$ cat config.mk
export PLATFORM = asap7
export DESIGN_NAME = iter_mul_unit
export DESIGN_NICKNAME = d
export VERILOG_FILES = /design/src/rtl/mul_pkg.sv /design/src/rtl/mul_shift_add_step.sv /design/src/rtl/iter_mul_unit.sv
export SDC_FILE = /design/constraint.sdc
export NUM_CORES = 1
export LEC_CHECK = 0
export BUFFER_PORTS_ARGS = -buffer_cell BUFx2_ASAP7_75t_R
export CORE_MARGIN = 2
export CORE_UTILIZATION = 30
export CORNER = TC
export CTS_CLUSTER_SIZE = 8
export DETAILED_ROUTE_END_ITERATION = 6
export PLACE_DENSITY_LB_ADDON = 0.2
export SLEW_MARGIN = 10
export SYNTH_ARGS = -nofsm -noshare
export SYNTH_HDL_FRONTEND = slang
export SYNTH_SLANG_ARGS = --single-unit
$ cat constraint.sdc
# times in ps, capacitances in fF
create_clock -name clk_i -period 925 [get_ports clk_i]
set_clock_uncertainty 5 [all_clocks]
set_input_delay 92.5 -clock clk_i [delete_from_list [all_inputs] [get_ports clk_i]]
set_output_delay 92.5 -clock clk_i [all_outputs]
set_load 0.5 [all_outputs]
$ cat src/rtl/mul_pkg.sv
// mul_pkg: op encodings, FSM states and op-class helpers for the iterative multiplier.
package mul_pkg;
  localparam logic [2:0] OP_MUL   = 3'b100;
  localparam logic [2:0] OP_UMULL = 3'b101;
  localparam logic [2:0] OP_SMULL = 3'b111;
  localparam logic [2:0] OP_RSVD  = 3'b110;

  typedef enum logic [1:0] {IDLE, CALC, FIX, DONE} state_e;

  function automatic logic is_long(input logic [2:0] op);
    return (op == OP_UMULL) || (op == OP_SMULL);
  endfunction

  function automatic logic is_valid_op(input logic [2:0] op);
    return (op == OP_MUL) || is_long(op);
  endfunction
endpackage

$ cat src/rtl/mul_shift_add_step.sv
// mul_shift_add_step: one radix-2 iteration, add multiplicand into the upper half then shift right.
module mul_shift_add_step #(
  parameter int WIDTH = 32
) (
  input  logic [2*WIDTH-1:0] prod_i,
  input  logic [WIDTH-1:0]   mcand_i,
  input  logic [WIDTH-1:0]   mplier_i,
  output logic [2*WIDTH-1:0] prod_o,
  output logic [WIDTH-1:0]   mplier_o
);
  logic [WIDTH:0] sum;

  assign sum      = {1'b0, prod_i[2*WIDTH-1:WIDTH]} + {1'b0, mcand_i & {WIDTH{mplier_i[0]}}};
  assign prod_o   = {sum, prod_i[WIDTH-1:1]};
  assign mplier_o = mplier_i >> 1;
endmodule

$ cat src/rtl/iter_mul_unit.sv
// iter_mul_unit: multi-cycle MUL/UMULL/SMULL/UMLAL/SMLAL with valid/ready handshakes and NZ flags.
module iter_mul_unit
  import mul_pkg::*;
#(
  parameter int  WIDTH = 32,
  localparam int CNT_W = $clog2(WIDTH + 1)
) (
  input  logic             clk_i,
  input  logic             rst_n_i,
  input  logic             flush_i,
  input  logic             in_valid_i,
  output logic             in_ready_o,
  input  logic [2:0]       op_i,
  input  logic             acc_i,
  input  logic [WIDTH-1:0] a_i,
  input  logic [WIDTH-1:0] b_i,
  input  logic [WIDTH-1:0] acc_lo_i,
  input  logic [WIDTH-1:0] acc_hi_i,
  output logic             out_valid_o,
  input  logic             out_ready_i,
  output logic [WIDTH-1:0] result_lo_o,
  output logic [WIDTH-1:0] result_hi_o,
  output logic [1:0]       flags_o,
  output logic             err_o
);
  state_e             state_q, state_d;
  logic [2:0]         op_q, op_d;
  logic               acc_q, acc_d, neg_q, neg_d, err_pend_q, err_pend_d, err_q, err_d;
  logic [WIDTH-1:0]   mcand_q, mcand_d, mplier_q, mplier_d, lo_q, lo_d, hi_q, hi_d;
  logic [2*WIDTH-1:0] prod_q, prod_d, accv_q, accv_d;
  logic [CNT_W-1:0]   cnt_q, cnt_d;
  logic [1:0]         flags_q, flags_d;

  logic               accept, sgn_in;
  logic [2*WIDTH-1:0] step_prod, fixed, total;
  logic [WIDTH-1:0]   step_mplier, res_lo, res_hi;
  logic               res_n, res_z;

  mul_shift_add_step #(.WIDTH(WIDTH)) u_step (
    .prod_i   (prod_q),
    .mcand_i  (mcand_q),
    .mplier_i (mplier_q),
    .prod_o   (step_prod),
    .mplier_o (step_mplier)
  );

  always_ff @(posedge clk_i or negedge rst_n_i) begin
    if (!rst_n_i) begin
      state_q    <= IDLE;
      op_q       <= '0;
      acc_q      <= 1'b0;
      neg_q      <= 1'b0;
      err_pend_q <= 1'b0;
      mcand_q    <= '0;
      mplier_q   <= '0;
      prod_q     <= '0;
      accv_q     <= '0;
      cnt_q      <= '0;
      lo_q       <= '0;
      hi_q       <= '0;
      flags_q    <= '0;
      err_q      <= 1'b0;
    end else begin
      state_q    <= state_d;
      op_q       <= op_d;
      acc_q      <= acc_d;
      neg_q      <= neg_d;
      err_pend_q <= err_pend_d;
      mcand_q    <= mcand_d;
      mplier_q   <= mplier_d;
      prod_q     <= prod_d;
      accv_q     <= accv_d;
      cnt_q      <= cnt_d;
      lo_q       <= lo_d;
      hi_q       <= hi_d;
      flags_q    <= flags_d;
      err_q      <= err_d;
    end
  end

  always_comb begin
    state_d = state_q;
    case (state_q)
      IDLE:    state_d = in_valid_i ? (is_valid_op(op_i) ? CALC : FIX) : IDLE;
      CALC:    state_d = (cnt_q == CNT_W'(1)) ? FIX : CALC;
      FIX:     state_d = DONE;
      DONE:    state_d = out_ready_i ? IDLE : DONE;
      default: state_d = IDLE;
    endcase
    if (flush_i) state_d = IDLE;
  end

  // Signed operands are converted to magnitudes so the engine only ever runs unsigned.
  assign accept = (state_q == IDLE) && in_valid_i && !flush_i;
  assign sgn_in = (op_i == OP_SMULL);
  assign fixed  = neg_q ? -prod_q : prod_q;
  assign total  = fixed + ((acc_q && is_long(op_q)) ? accv_q : '0);
  assign res_lo = err_pend_q ? '0 : total[WIDTH-1:0];
  assign res_hi = (err_pend_q || !is_long(op_q)) ? '0 : total[2*WIDTH-1:WIDTH];
  assign res_z  = (res_lo == '0) && (res_hi == '0);
  assign res_n  = (op_q == OP_MUL) ? res_lo[WIDTH-1] : (op_q == OP_SMULL) ? res_hi[WIDTH-1] : 1'b0;

  always_comb begin
    op_d       = op_q;
    acc_d      = acc_q;
    neg_d      = neg_q;
    err_pend_d = err_pend_q;
    mcand_d    = mcand_q;
    mplier_d   = mplier_q;
    prod_d     = prod_q;
    accv_d     = accv_q;
    cnt_d      = cnt_q;
    lo_d       = lo_q;
    hi_d       = hi_q;
    flags_d    = flags_q;
    err_d      = err_q;
    if (accept) begin
      op_d       = op_i;
      acc_d      = acc_i;
      neg_d      = sgn_in && (a_i[WIDTH-1] ^ b_i[WIDTH-1]);
      err_pend_d = !is_valid_op(op_i);
      mcand_d    = (sgn_in && a_i[WIDTH-1]) ? -a_i : a_i;
      mplier_d   = (sgn_in && b_i[WIDTH-1]) ? -b_i : b_i;
      prod_d     = '0;
      accv_d     = {acc_hi_i, acc_lo_i};
      cnt_d      = is_valid_op(op_i) ? CNT_W'(WIDTH) : '0;
    end else if (state_q == CALC) begin
      prod_d     = step_prod;
      mplier_d   = step_mplier;
      cnt_d      = cnt_q - CNT_W'(1);
    end else if (state_q == FIX && !flush_i) begin
      lo_d       = res_lo;
      hi_d       = res_hi;
      flags_d    = err_pend_q ? 2'b00 : {res_n, res_z};
      err_d      = err_pend_q;
    end
  end

  always_comb begin
    in_ready_o  = (state_q == IDLE);
    out_valid_o = (state_q == DONE);
    result_lo_o = lo_q;
    result_hi_o = hi_q;
    flags_o     = flags_q;
    err_o       = err_q;
  end
endmodule

==> results of run 1 <==
-- power groups by stage --
stage / Combinational [mW] / Clock (mW) / Sequential, mW
after floorplan: 1.38 / 0 / 0.619
after global placement: 1.45 / 0 / 0.729
after detailed placement: 1.45 / 0 / 0.729
after CTS: 1.45 / 0.452 / 0.725
after global routing: 1.52 / 0.466 / 0.738
final: 1.45 / 0.443 / 0.724
-- critical path: cells and delay by family (launching register included) --
family,cells,cell delay [ps]
flops,1,88
buf+inv,1,55
xor+xnor,1,47
compound gates,4,137
simple gates,10,456
-- final cells by class --
| cell class | count | area (um2) |
|---|---|---|
| repair buffers | 238 | 19.06 |
| multi-input cells | 2209 | 247.5 |
| well taps | 326 | 9.506 |
| flip-flops and latches | 273 | 103.5 |
| clock inverters | 3 | 0.6269 |
| tie cells | 273 | 11.94 |
| inverters | 189 | 8.281 |
| clock buffers | 41 | 12.17 |
| fillers | 6074 | 827.0 |
-- Yosys cell counts (all sizes together) (55+ instances only) --
| cell | number |
|---|---|
| MAJ | 56 |
| OA21 | 125 |
| OA211 | 77 |
| AND3 | 121 |
| INV | 189 |
| NOR2 | 150 |
| NAND2 | 190 |
| OAI21 | 55 |
| XNOR2 | 191 |
| OR3 | 105 |
| AND2 | 189 |
| AND4 | 107 |
| XOR2 | 78 |
| OR2 | 86 |
| BUF | 196 |
| AO21 | 300 |
| DFFASRHQN | 273 |
-- kinds of logic (layout without fill, tap and decap cells) --
family                   after synthesis  after routing  synth area share [%]
adder cells (fa/ha/maj)               58             58                 2.070
AO/OA/AOI/OAI                        807            807                 25.17
AND/OR/NAND/NOR                     1075           1075                 27.17
XOR/XNOR                             269            269                 11.50
other                                  1            273               0.01165
buffers and inverters                385            471                 6.516
flip-flops                           273            273                 27.56
-- sequential cells by signal, indices dropped and copies added (netlist names), 2 cells and up --
register / flops
result_lo_o: 32
cnt_q: 6
mplier_q: 32
result_hi_o: 32
op_q: 3
state_q: 2
prod_q: 64
accv_q: 64
mcand_q: 32
flags_o: 2
-- layer usage --
metal | global-route usage [%] | up-vias | share of wire (%)
M2 | 19.97 | 16208 | 47
M6 | 0 | 0 | 0
M1 | - | 10569 | -
M7 | 0 | - | 0
M4 | 1.695 | 183 | 6.4
M3 | 13.76 | 1168 | 44
M5 | 1.836 | 2 | 3.0
-- how the worst max path moves through the flow --
| stage | from | to | slack, ps | cells after the start |
|---|---|---|---|---|
| final | prod_q[0] | flags_o[0] | 93 | 16 |
| after global routing | prod_q[0] | flags_o[0] | 71 | 16 |
| after CTS | prod_q[0] | flags_o[0] | 95 | 16 |
| after detailed placement | prod_q[0] | flags_o[0] | 109 | 16 |
| after global placement | prod_q[0] | flags_o[0] | 115 | 16 |
| after floorplan | mplier_q[0] | prod_q[59] | 113 | 23 |
-- repair_timing --
| item | CTS | global route |
|---|---|---|
| hold buffers | 6 | 1 |
| setup endpoints to repair | 0 | 0 |
| hold endpoints to repair | 6 | 44 |
-- per-stage QoR --
| step | power (mW) | setup WS (ps) | area [um2] |
|---|---|---|---|
| 6_report | 2.619 | 93.29 | 412.6 |
| 2_1_floorplan | 1.995 | 112.8 | 387.4 |
| 4_1_cts | 2.629 | 95.43 | 411.6 |
| 3_5_place_dp | 2.179 | 109.3 | 398.4 |
| 3_3_place_gp | 2.177 | 115.2 | 398.4 |
| 5_1_grt | 2.726 | 71.38 | 412.6 |
==> run metrics, run 1 <==
WHS Endpoint=accv_q[55]; Reg2Reg Depth=16; Syn Inst Count=2868; Int Power=around 1.5 mW; post-route ant nets=0; Post-Layout Cell Count=3552; reg2reg end=flags_o[0]; number of global-route vias before repair=~24000; worst hold margin=10.34 ps; Synth top area share=27.56%; Tcrit/Tclk final=89.91%; ys async rst share=between 90% and 100%; Avg WL per Cell=2.888 um; htree depth=2; diode count=0; R2R Setup Slk=93 ps; Layout area overhead=9.875%; core box area=between 1000 and 1500 um2; Reg clk slew, reported paths=12 ps; power share of the combinational group=55.4%; endpoints failing hold=0; Net Sw Frac=a little over two fifths; drt first pass iters=4; cells resized by post-CTS repair=0; Vias=roughly 28000; Yosys top cell by area=DFFASRHQNx1; Final setup viols=0; Pins Over Slew Limit=0; VDD IR max=1.676 mV; reg2reg start=prod_q[0]; Max Cap Viol=0; syn avg cell area=around 0.13 um2; Placed Instances=3499; register bit count reported by yosys=~270; final net count=3363; critical path type=reg -> reg; share of cells above drive strength 1=36.95%; vias per cell=7.919; Root Driver=BUFx8; status=finished, final reports clean; M3 wire length=4507 um; first-pass GRT wire length=14960 um; Max FO, Critical Path=27; largest net degree at the start of global routing=119; crit path launch type=flop; power per cell area=6347 nW/um2; DIE HEIGHT=39.38 um; most frequent cells in the layout=AO21x1 (299), DFFASRHQNx1 (273), TIEHIx1 (273), BUFx2 (212), XNOR2x2 (191); Final Core Density=33.28%; Hold Crit Class=in -> reg; Yosys warnings=1; Max Clock Freq=approximately 1200 MHz; routed length on M2=approximately 4800 um; DP Wirelength=7885 um; row count=130; CTS max path bufs=3; RSZ-0062 raised after global routing=no; chip width=around 39 um; # IOs=about 210; Skew-Pair Late Insertion Delay=99 ps; grt ovf=0; Distinct cells, synth=60; WL M4=653 um; Seq pwr share=27.6%; most frequent CP cell=OR5x1; Total Wirelength=slightly above 10000 um; Setup crit end kind=flop; TNS Setup=0 ps; Most used DFF post-synth=DFFASRHQNx1; HP Start=acc_hi_i[23]; CTS tree=built; Inserted Clock Buffers=40; worst slew pin tran=between 200 and 300 ps; Clk network pwr share=roughly 17%; ordered list of cells on the worst path=AND4x1 -> BUFx3 -> AND4x2 -> AOI211x1 -> OR3x2 -> XOR2x2 -> AND4x1 -> AO211x2 -> AO32x1 -> NOR3x1 -> OR3x1 -> OR5x1 -> OR5x1 -> OR4x1 -> OR5x1 -> OAI22x1; Cell Area, Synth=about 380 um2; commonest non-fill, non-tap cell in the layout=AO21x1; fin crit period=just over 800 ps; initial DRC count=722; clk sink count=273; gr usage total=7.608%; Worst slew margin=between 10% and 20%; Initial Util=between 30% and 40%; port bufs=205; slowest cell delay on critical path=88 ps; DRC errors left=0; critical path arrival=a little under 900 ps; WHS Path Cells=2; postcts setup bufs=0; WP data required=between 900 and 1000 ps; die area=1551 um2; sequential share of the synthesized area=27.56%; Area contributors post-synth=DFFASRHQNx1 (28%), XNOR2x2 (8.2%), AO21x1 (7.0%), NAND2x1 (4.4%), AND2x2 (4.4%); Psw=approximately 1.1 mW; leakage=between 300 and 400 nW; slowest CP cell=DFFASRHQNx1; Routability Congestion=0.5700
Note: power is estimated with default switching activity, not from simulation.
==> run 2, diff against run 1 <==
==> constraint.sdc (replaced) <==
# times in ps, capacitances in fF
create_clock -name clk_i -period 770 [get_ports clk_i]
set_clock_uncertainty 5 [all_clocks]
set_input_delay 77 -clock clk_i [delete_from_list [all_inputs] [get_ports clk_i]]
set_output_delay 77 -clock clk_i [all_outputs]
set_load 0.5 [all_outputs]
==> run metrics, run 2 (same netlist as run 1, synthesis figures left out) <==
Seq pwr share=26.1% (-1.5 points); Int Power=1.852 mW (+22%); CTS max path bufs=3 (unchanged); Net Sw Frac=41.87% (-0.39 points); Final Cell Area=419.0 um2 (+1.6%); Vias=28132 (+0.0071%); Fillers=6134 (+0.99%); vias per cell=7.731 (-2.4%); WP data required=830 ps (-154 ps); initial DRC count=750 (+3.9%); critical path arrival=815 ps (-76 ps); Avg WL per Cell=2.814 um (-2.6%); Total Wirelength=10240 um (-0.17%); CTS tree=built; worst slew pin tran=288.6 ps (+11.15 ps); slowest cell delay on critical path=69 ps (-19 ps); Tot Pwr=3.186 mW (+22%); Max FO, Critical Path=70 (+160%); Final setup viols=0 (unchanged); Initial Util=30.29% (unchanged); drt first pass iters=4 (unchanged); critical path type=reg -> reg; commonest non-fill, non-tap cell in the layout=AO21x1; Setup crit end kind=flop; Buf+Inv Stages, Crit Path=2 (+1); Routability Congestion=0.5750 (+0.88%); area of the multi-input gates=247.5 um2 (unchanged); Skew-Pair Late Insertion Delay=99 ps (about the same); diode count=0 (unchanged); DR top layer=M5; chip width=39.38 um (unchanged); Psw=1.334 mW (+21%); Seq. cell area=103.5 um2 (unchanged); clk sink count=273 (unchanged); DRC errors left=0 (unchanged); Largest regs=accv_q (64), prod_q (64); Reg clk slew, reported paths=11 ps (about the same); port bufs=205 (unchanged); routed length on M2=4818 um (+0.73%); DIE HEIGHT=39.38 um (unchanged); WL M4=649 um (-0.61%); TNS Setup=0 ps (unchanged); Hold Crit Class=in -> reg; die area=1551 um2 (unchanged); leakage=331.8 nW (+2.7%); Layout area overhead=11.60%; share of cells above drive strength 1=38.64% (+1.7 points); power per cell area=7603 nW/um2 (+20%); # IOs=206 (unchanged); core box area=1240 um2 (unchanged); endpoints failing hold=0 (unchanged); gr usage total=7.641% (+0.034 points); crit path launch type=flop; power share of the combinational group=57.0% (+1.6 points); Pins Over Slew Limit=0 (unchanged); fin crit period=754.5 ps (-77.24 ps); status=finished, final reports clean; htree depth=2 (unchanged); post-placement cell area=401.9 um2 (+0.89%); slowest CP cell=DFFASRHQNx1; number of global-route vias before repair=24488 (+0.94%); M3 wire length=4472 um (-0.78%); Worst slew margin=9.814% (-3.5 points); Tcrit/Tclk final=97.98% (+8.1 points); delay-heaviest family, CP=simple AND/OR/NAND/NOR gates; largest net degree at the start of global routing=93 (-22%); ordered list of cells on the worst path=BUFx10 -> BUFx6f -> AO31x2 -> XNOR2x2 -> XNOR2x2 -> NAND2x1 -> NOR2x2 -> OA211x2 -> AOI211x1 -> XNOR2x2 -> OA31x2 -> OR5x1 -> OR4x1 -> OR5x1 -> OAI22x1; Clk network pwr share=16.9% (about the same); Inserted Clock Buffers=40 (unchanged); post-route ant nets=0 (unchanged); Root Driver=BUFx8; first-pass GRT wire length=15040 um (+0.54%); grt ovf=0 (unchanged); most frequent CP cell=XNOR2x2; RSZ-0062 raised after global routing=no; DP Wirelength=7982 um (+1.2%); VDD IR max=2.126 mV (+27%); Max Cap Viol=0 (unchanged); final net count=3449 (+2.6%); Max Clock Freq=1325 MHz (+10%); most frequent cells in the layout=AO21x1 (299), DFFASRHQNx1 (273), TIEHIx1 (273), BUFx2 (259), XNOR2x2 (191); row count=130 (unchanged)
==> run 2: cell types whose count changed in the layout (fill, tap and decap cells not counted) <==
| cell | delta |
|---|---|
| BUFx16f | +1 |
| BUFx2 | +47 |
| BUFx24 | -2 |
| BUFx3 | +37 |
| BUFx6f | +4 |
| CKINVDCx11 | -1 |
| INVx1 | -1 |
| INVx2 | +1 |
| INVx8 | +1 |
==> run 2: layout make-up <==
class	instances	share of cell area (%)
timing repair buffer	324	6.068
tie	273	2.850
clock buffer	42	2.982
multi-input combinational	2209	59.06
inverter	189	1.980
sequential	273	24.70
clock inverter	3	0.09395
tap	326	2.269
==> run 2: final timing paths <==
path | cells past startpoint | from | endpoint | slack [ps]
worst max-delay path | 15 | neg_q | flags_o[0] | 16
worst min-delay path | 3 | b_i[30] | mplier_q[31] | 11
worst max register to register | 15 | neg_q | flags_o[0] | 16
worst min register to register | 1 | mplier_q[13] | mplier_q[13] | 51
max in group asynchronous | 4 | rst_n_i | mplier_q[8] | 581
min in group asynchronous | 3 | rst_n_i | accv_q[46] | 14
==> run 2: metrics by stage <==
step                      utilization, %  hold WS (ps)  std cells  setup slack [ps]
final                              33.80         11.22       3639             15.53
after global routing               33.80         3.233       3639            0.4365
after CTS                          33.78        0.1741       3636             12.21
after detailed placement           32.42         51.68       3537             23.82
after global placement             32.42         50.80       3537             25.83
after floorplan                        -         49.26       3140             1.356
==> run 2: worst min-delay path: stages <==
cell and delay, ps:
BUFx2 18, OAI21x1 9, AO32x1 24
==> run 2: timing repair <==
| item | CTS | global route |
|---|---|---|
| hold endpoints to repair | 100 | 0 |
| hold buffers | 54 | 0 |
| setup buffers | 0 | 3 |
| resized for setup | 0 | 1 |
| endpoints found under the setup margin | 0 | 1 |
==> run 2: power groups by stage <==
stage	clock, mW	sequential (mW)	combinational, mW
2_1_floorplan	0	0.744	1.65
4_1_cts	0.549	0.836	1.81
6_report	0.538	0.832	1.82
5_1_grt	0.567	0.849	1.91
3_3_place_gp	0	0.842	1.80
3_5_place_dp	0	0.842	1.81
==> run 2: metal layers <==
layer,vias up,track usage [%]
M1,10741,-
M2,16097,20.25
M3,1110,13.77
M4,184,1.751
M5,0,1.633
M6,0,0
M7,-,0
==> run 3, diff against run 2 <==
--- a/config.mk
+++ b/config.mk
@@ -11,6 +11,7 @@
 export CORNER = TC
 export CTS_CLUSTER_SIZE = 8
 export DETAILED_ROUTE_END_ITERATION = 6
+export MAX_ROUTING_LAYER = M5
 export PLACE_DENSITY_LB_ADDON = 0.2
 export SLEW_MARGIN = 10
 export SYNTH_ARGS = -nofsm -noshare
==> run metrics, run 3 (same netlist as run 1, synthesis figures left out) <==
status=finished, final reports clean; Max Cap Viol=0 (unchanged); chip width=39.38 um (unchanged); leakage=334.2 nW (+0.70%); WP data required=831 ps (about the same); delay-heaviest family, CP=simple AND/OR/NAND/NOR gates; power per cell area=7573 nW/um2 (-0.39%); Inserted Clock Buffers=40 (unchanged); drt first pass iters=6 (+2); vias per cell=7.717 (-0.18%); number of global-route vias before repair=24732 (+1.0%); Buf+Inv Stages, Crit Path=4 (+2); port bufs=205 (unchanged); DIE HEIGHT=39.38 um (unchanged); gr usage total=10.01% (+2.4 points); Fillers=6180 (+0.75%); CTS max path bufs=3 (unchanged); row count=130 (unchanged); Vias=28243 (+0.39%); ordered list of cells on the worst path=BUFx10 -> INVx2 -> BUFx3 -> OA211x2 -> OR3x2 -> XOR2x1 -> AND4x2 -> AND4x1 -> AND3x1 -> AOI211x1 -> BUFx3 -> AND4x1 -> OR4x1 -> OR4x1 -> OR4x2 -> OR5x1 -> OAI22x1; Tot Pwr=3.191 mW (+0.17%); core box area=1240 um2 (unchanged); htree depth=2 (unchanged); Largest regs=accv_q (64), prod_q (64); clk sink count=273 (unchanged); DRC errors left=0 (unchanged); largest net degree at the start of global routing=112 (+20%); Avg WL per Cell=2.813 um (about the same); # IOs=206 (unchanged); Final setup viols=0 (unchanged); Skew-Pair Late Insertion Delay=100 ps (about the same); first-pass GRT wire length=15160 um (+0.80%); Hold Crit Class=in -> reg; DP Wirelength=7944 um (-0.48%); slowest cell delay on critical path=69 ps (about the same); Layout area overhead=12.23%; die area=1551 um2 (unchanged); critical path type=reg -> reg; worst slew pin tran=272.6 ps (-16.02 ps); grt ovf=0 (unchanged); worst hold margin=11.47 ps (+0.2497 ps); slowest CP cell=DFFASRHQNx1; Setup crit end kind=flop; fin crit period=752.1 ps (-2.374 ps); final net count=3470 (+0.61%); endpoints failing hold=0 (unchanged); Final Cell Area=421.4 um2 (+0.56%); diode count=0 (unchanged); critical path arrival=813 ps (-2 ps); Seq. cell area=103.5 um2 (unchanged); crit path launch type=flop; Pins Over Slew Limit=0 (unchanged); Tcrit/Tclk final=97.67% (-0.31 points); Max FO, Critical Path=70 (unchanged); Initial Util=30.29% (unchanged); CTS tree=built; area of the multi-input gates=247.5 um2 (about the same); Worst slew margin=14.82% (+5.0 points); Max Clock Freq=1330 MHz (+0.32%); Routability Congestion=0.6321 (+9.9%); most frequent cells in the layout=AO21x1 (299), BUFx2 (280), DFFASRHQNx1 (273), TIEHIx1 (273), XNOR2x2 (191); commonest non-fill, non-tap cell in the layout=AO21x1; Total Wirelength=10300 um (+0.55%); post-placement cell area=402.0 um2 (about the same); share of cells above drive strength 1=39.05% (+0.42 points); initial DRC count=730 (-2.7%); Reg clk slew, reported paths=11 ps (about the same); Root Driver=BUFx8; VDD IR max=2.178 mV (+2.4%); post-route ant nets=0 (unchanged)
## run 3: final timing paths
| check | startpoint | end | slack [ps] | cells past startpoint |
|---|---|---|---|---|
| hold / removal | acc_hi_i[20] | accv_q[52] | 11 | 3 |
| hold reg to reg | mplier_q[13] | mplier_q[13] | 51 | 1 |
| min in group asynchronous | rst_n_i | result_hi_o[27] | 14 | 3 |
| max in group asynchronous | rst_n_i | mcand_q[7] | 598 | 4 |
| setup reg to reg | neg_q | flags_o[0] | 18 | 17 |
| setup / recovery | neg_q | flags_o[0] | 18 | 17 |
## run 3: worst min-delay path: cells and delay by family
family | cells | cell delay [ps]
AND/OR/NAND/NOR | 1 | 18
AO/OA/AOI/OAI | 1 | 17
buffers and inverters | 1 | 15
## run 3: report_power, final
group          total, mW  internal, mW  switching [mW]
clock network      0.541         0.338           0.203
registers          0.831         0.621           0.210
logic               1.82         0.889           0.930
total               3.19          1.85            1.34
## run 3: layer usage
layer	routed length [um]	up-vias	track usage (%)
M7	0	-	-
M5	276	0	1.484
M2	4820	16177	20.41
M4	644	186	1.771
M1	-	10785	-
M3	4554	1095	14.00
M6	0	0	-
## run 3: per-stage QoR
step	std cells	worst slack, ps	setup TNS (ps)	utilization [%]
after floorplan	3140	1.356	0	-
after global placement	3536	27.90	0	32.43
after detailed placement	3536	25.09	0	32.43
after CTS	3655	7.889	0	33.93
after global routing	3660	-1.394	-1.394	33.99
final	3660	17.91	0	33.99
## run 3: cell type report
type                            count  share of cell area (%)
Tie cell                          273                   2.834
Sequential cell                   273                   24.56
Clock buffer                       41                   2.889
Timing Repair Buffer              345                   6.508
Inverter                          189                   1.969
Tap cell                          326                   2.256
Multi-Input combinational cell   2209                   58.73
Clock inverter                      4                  0.2526
## run 3: timing repair
action | CTS | global route
endpoints found under the hold margin | 107 | 40
gates resized for setup | 0 | 2
setup buffers | 0 | 3
hold buffers | 74 | 1
setup endpoints to repair | 0 | 1
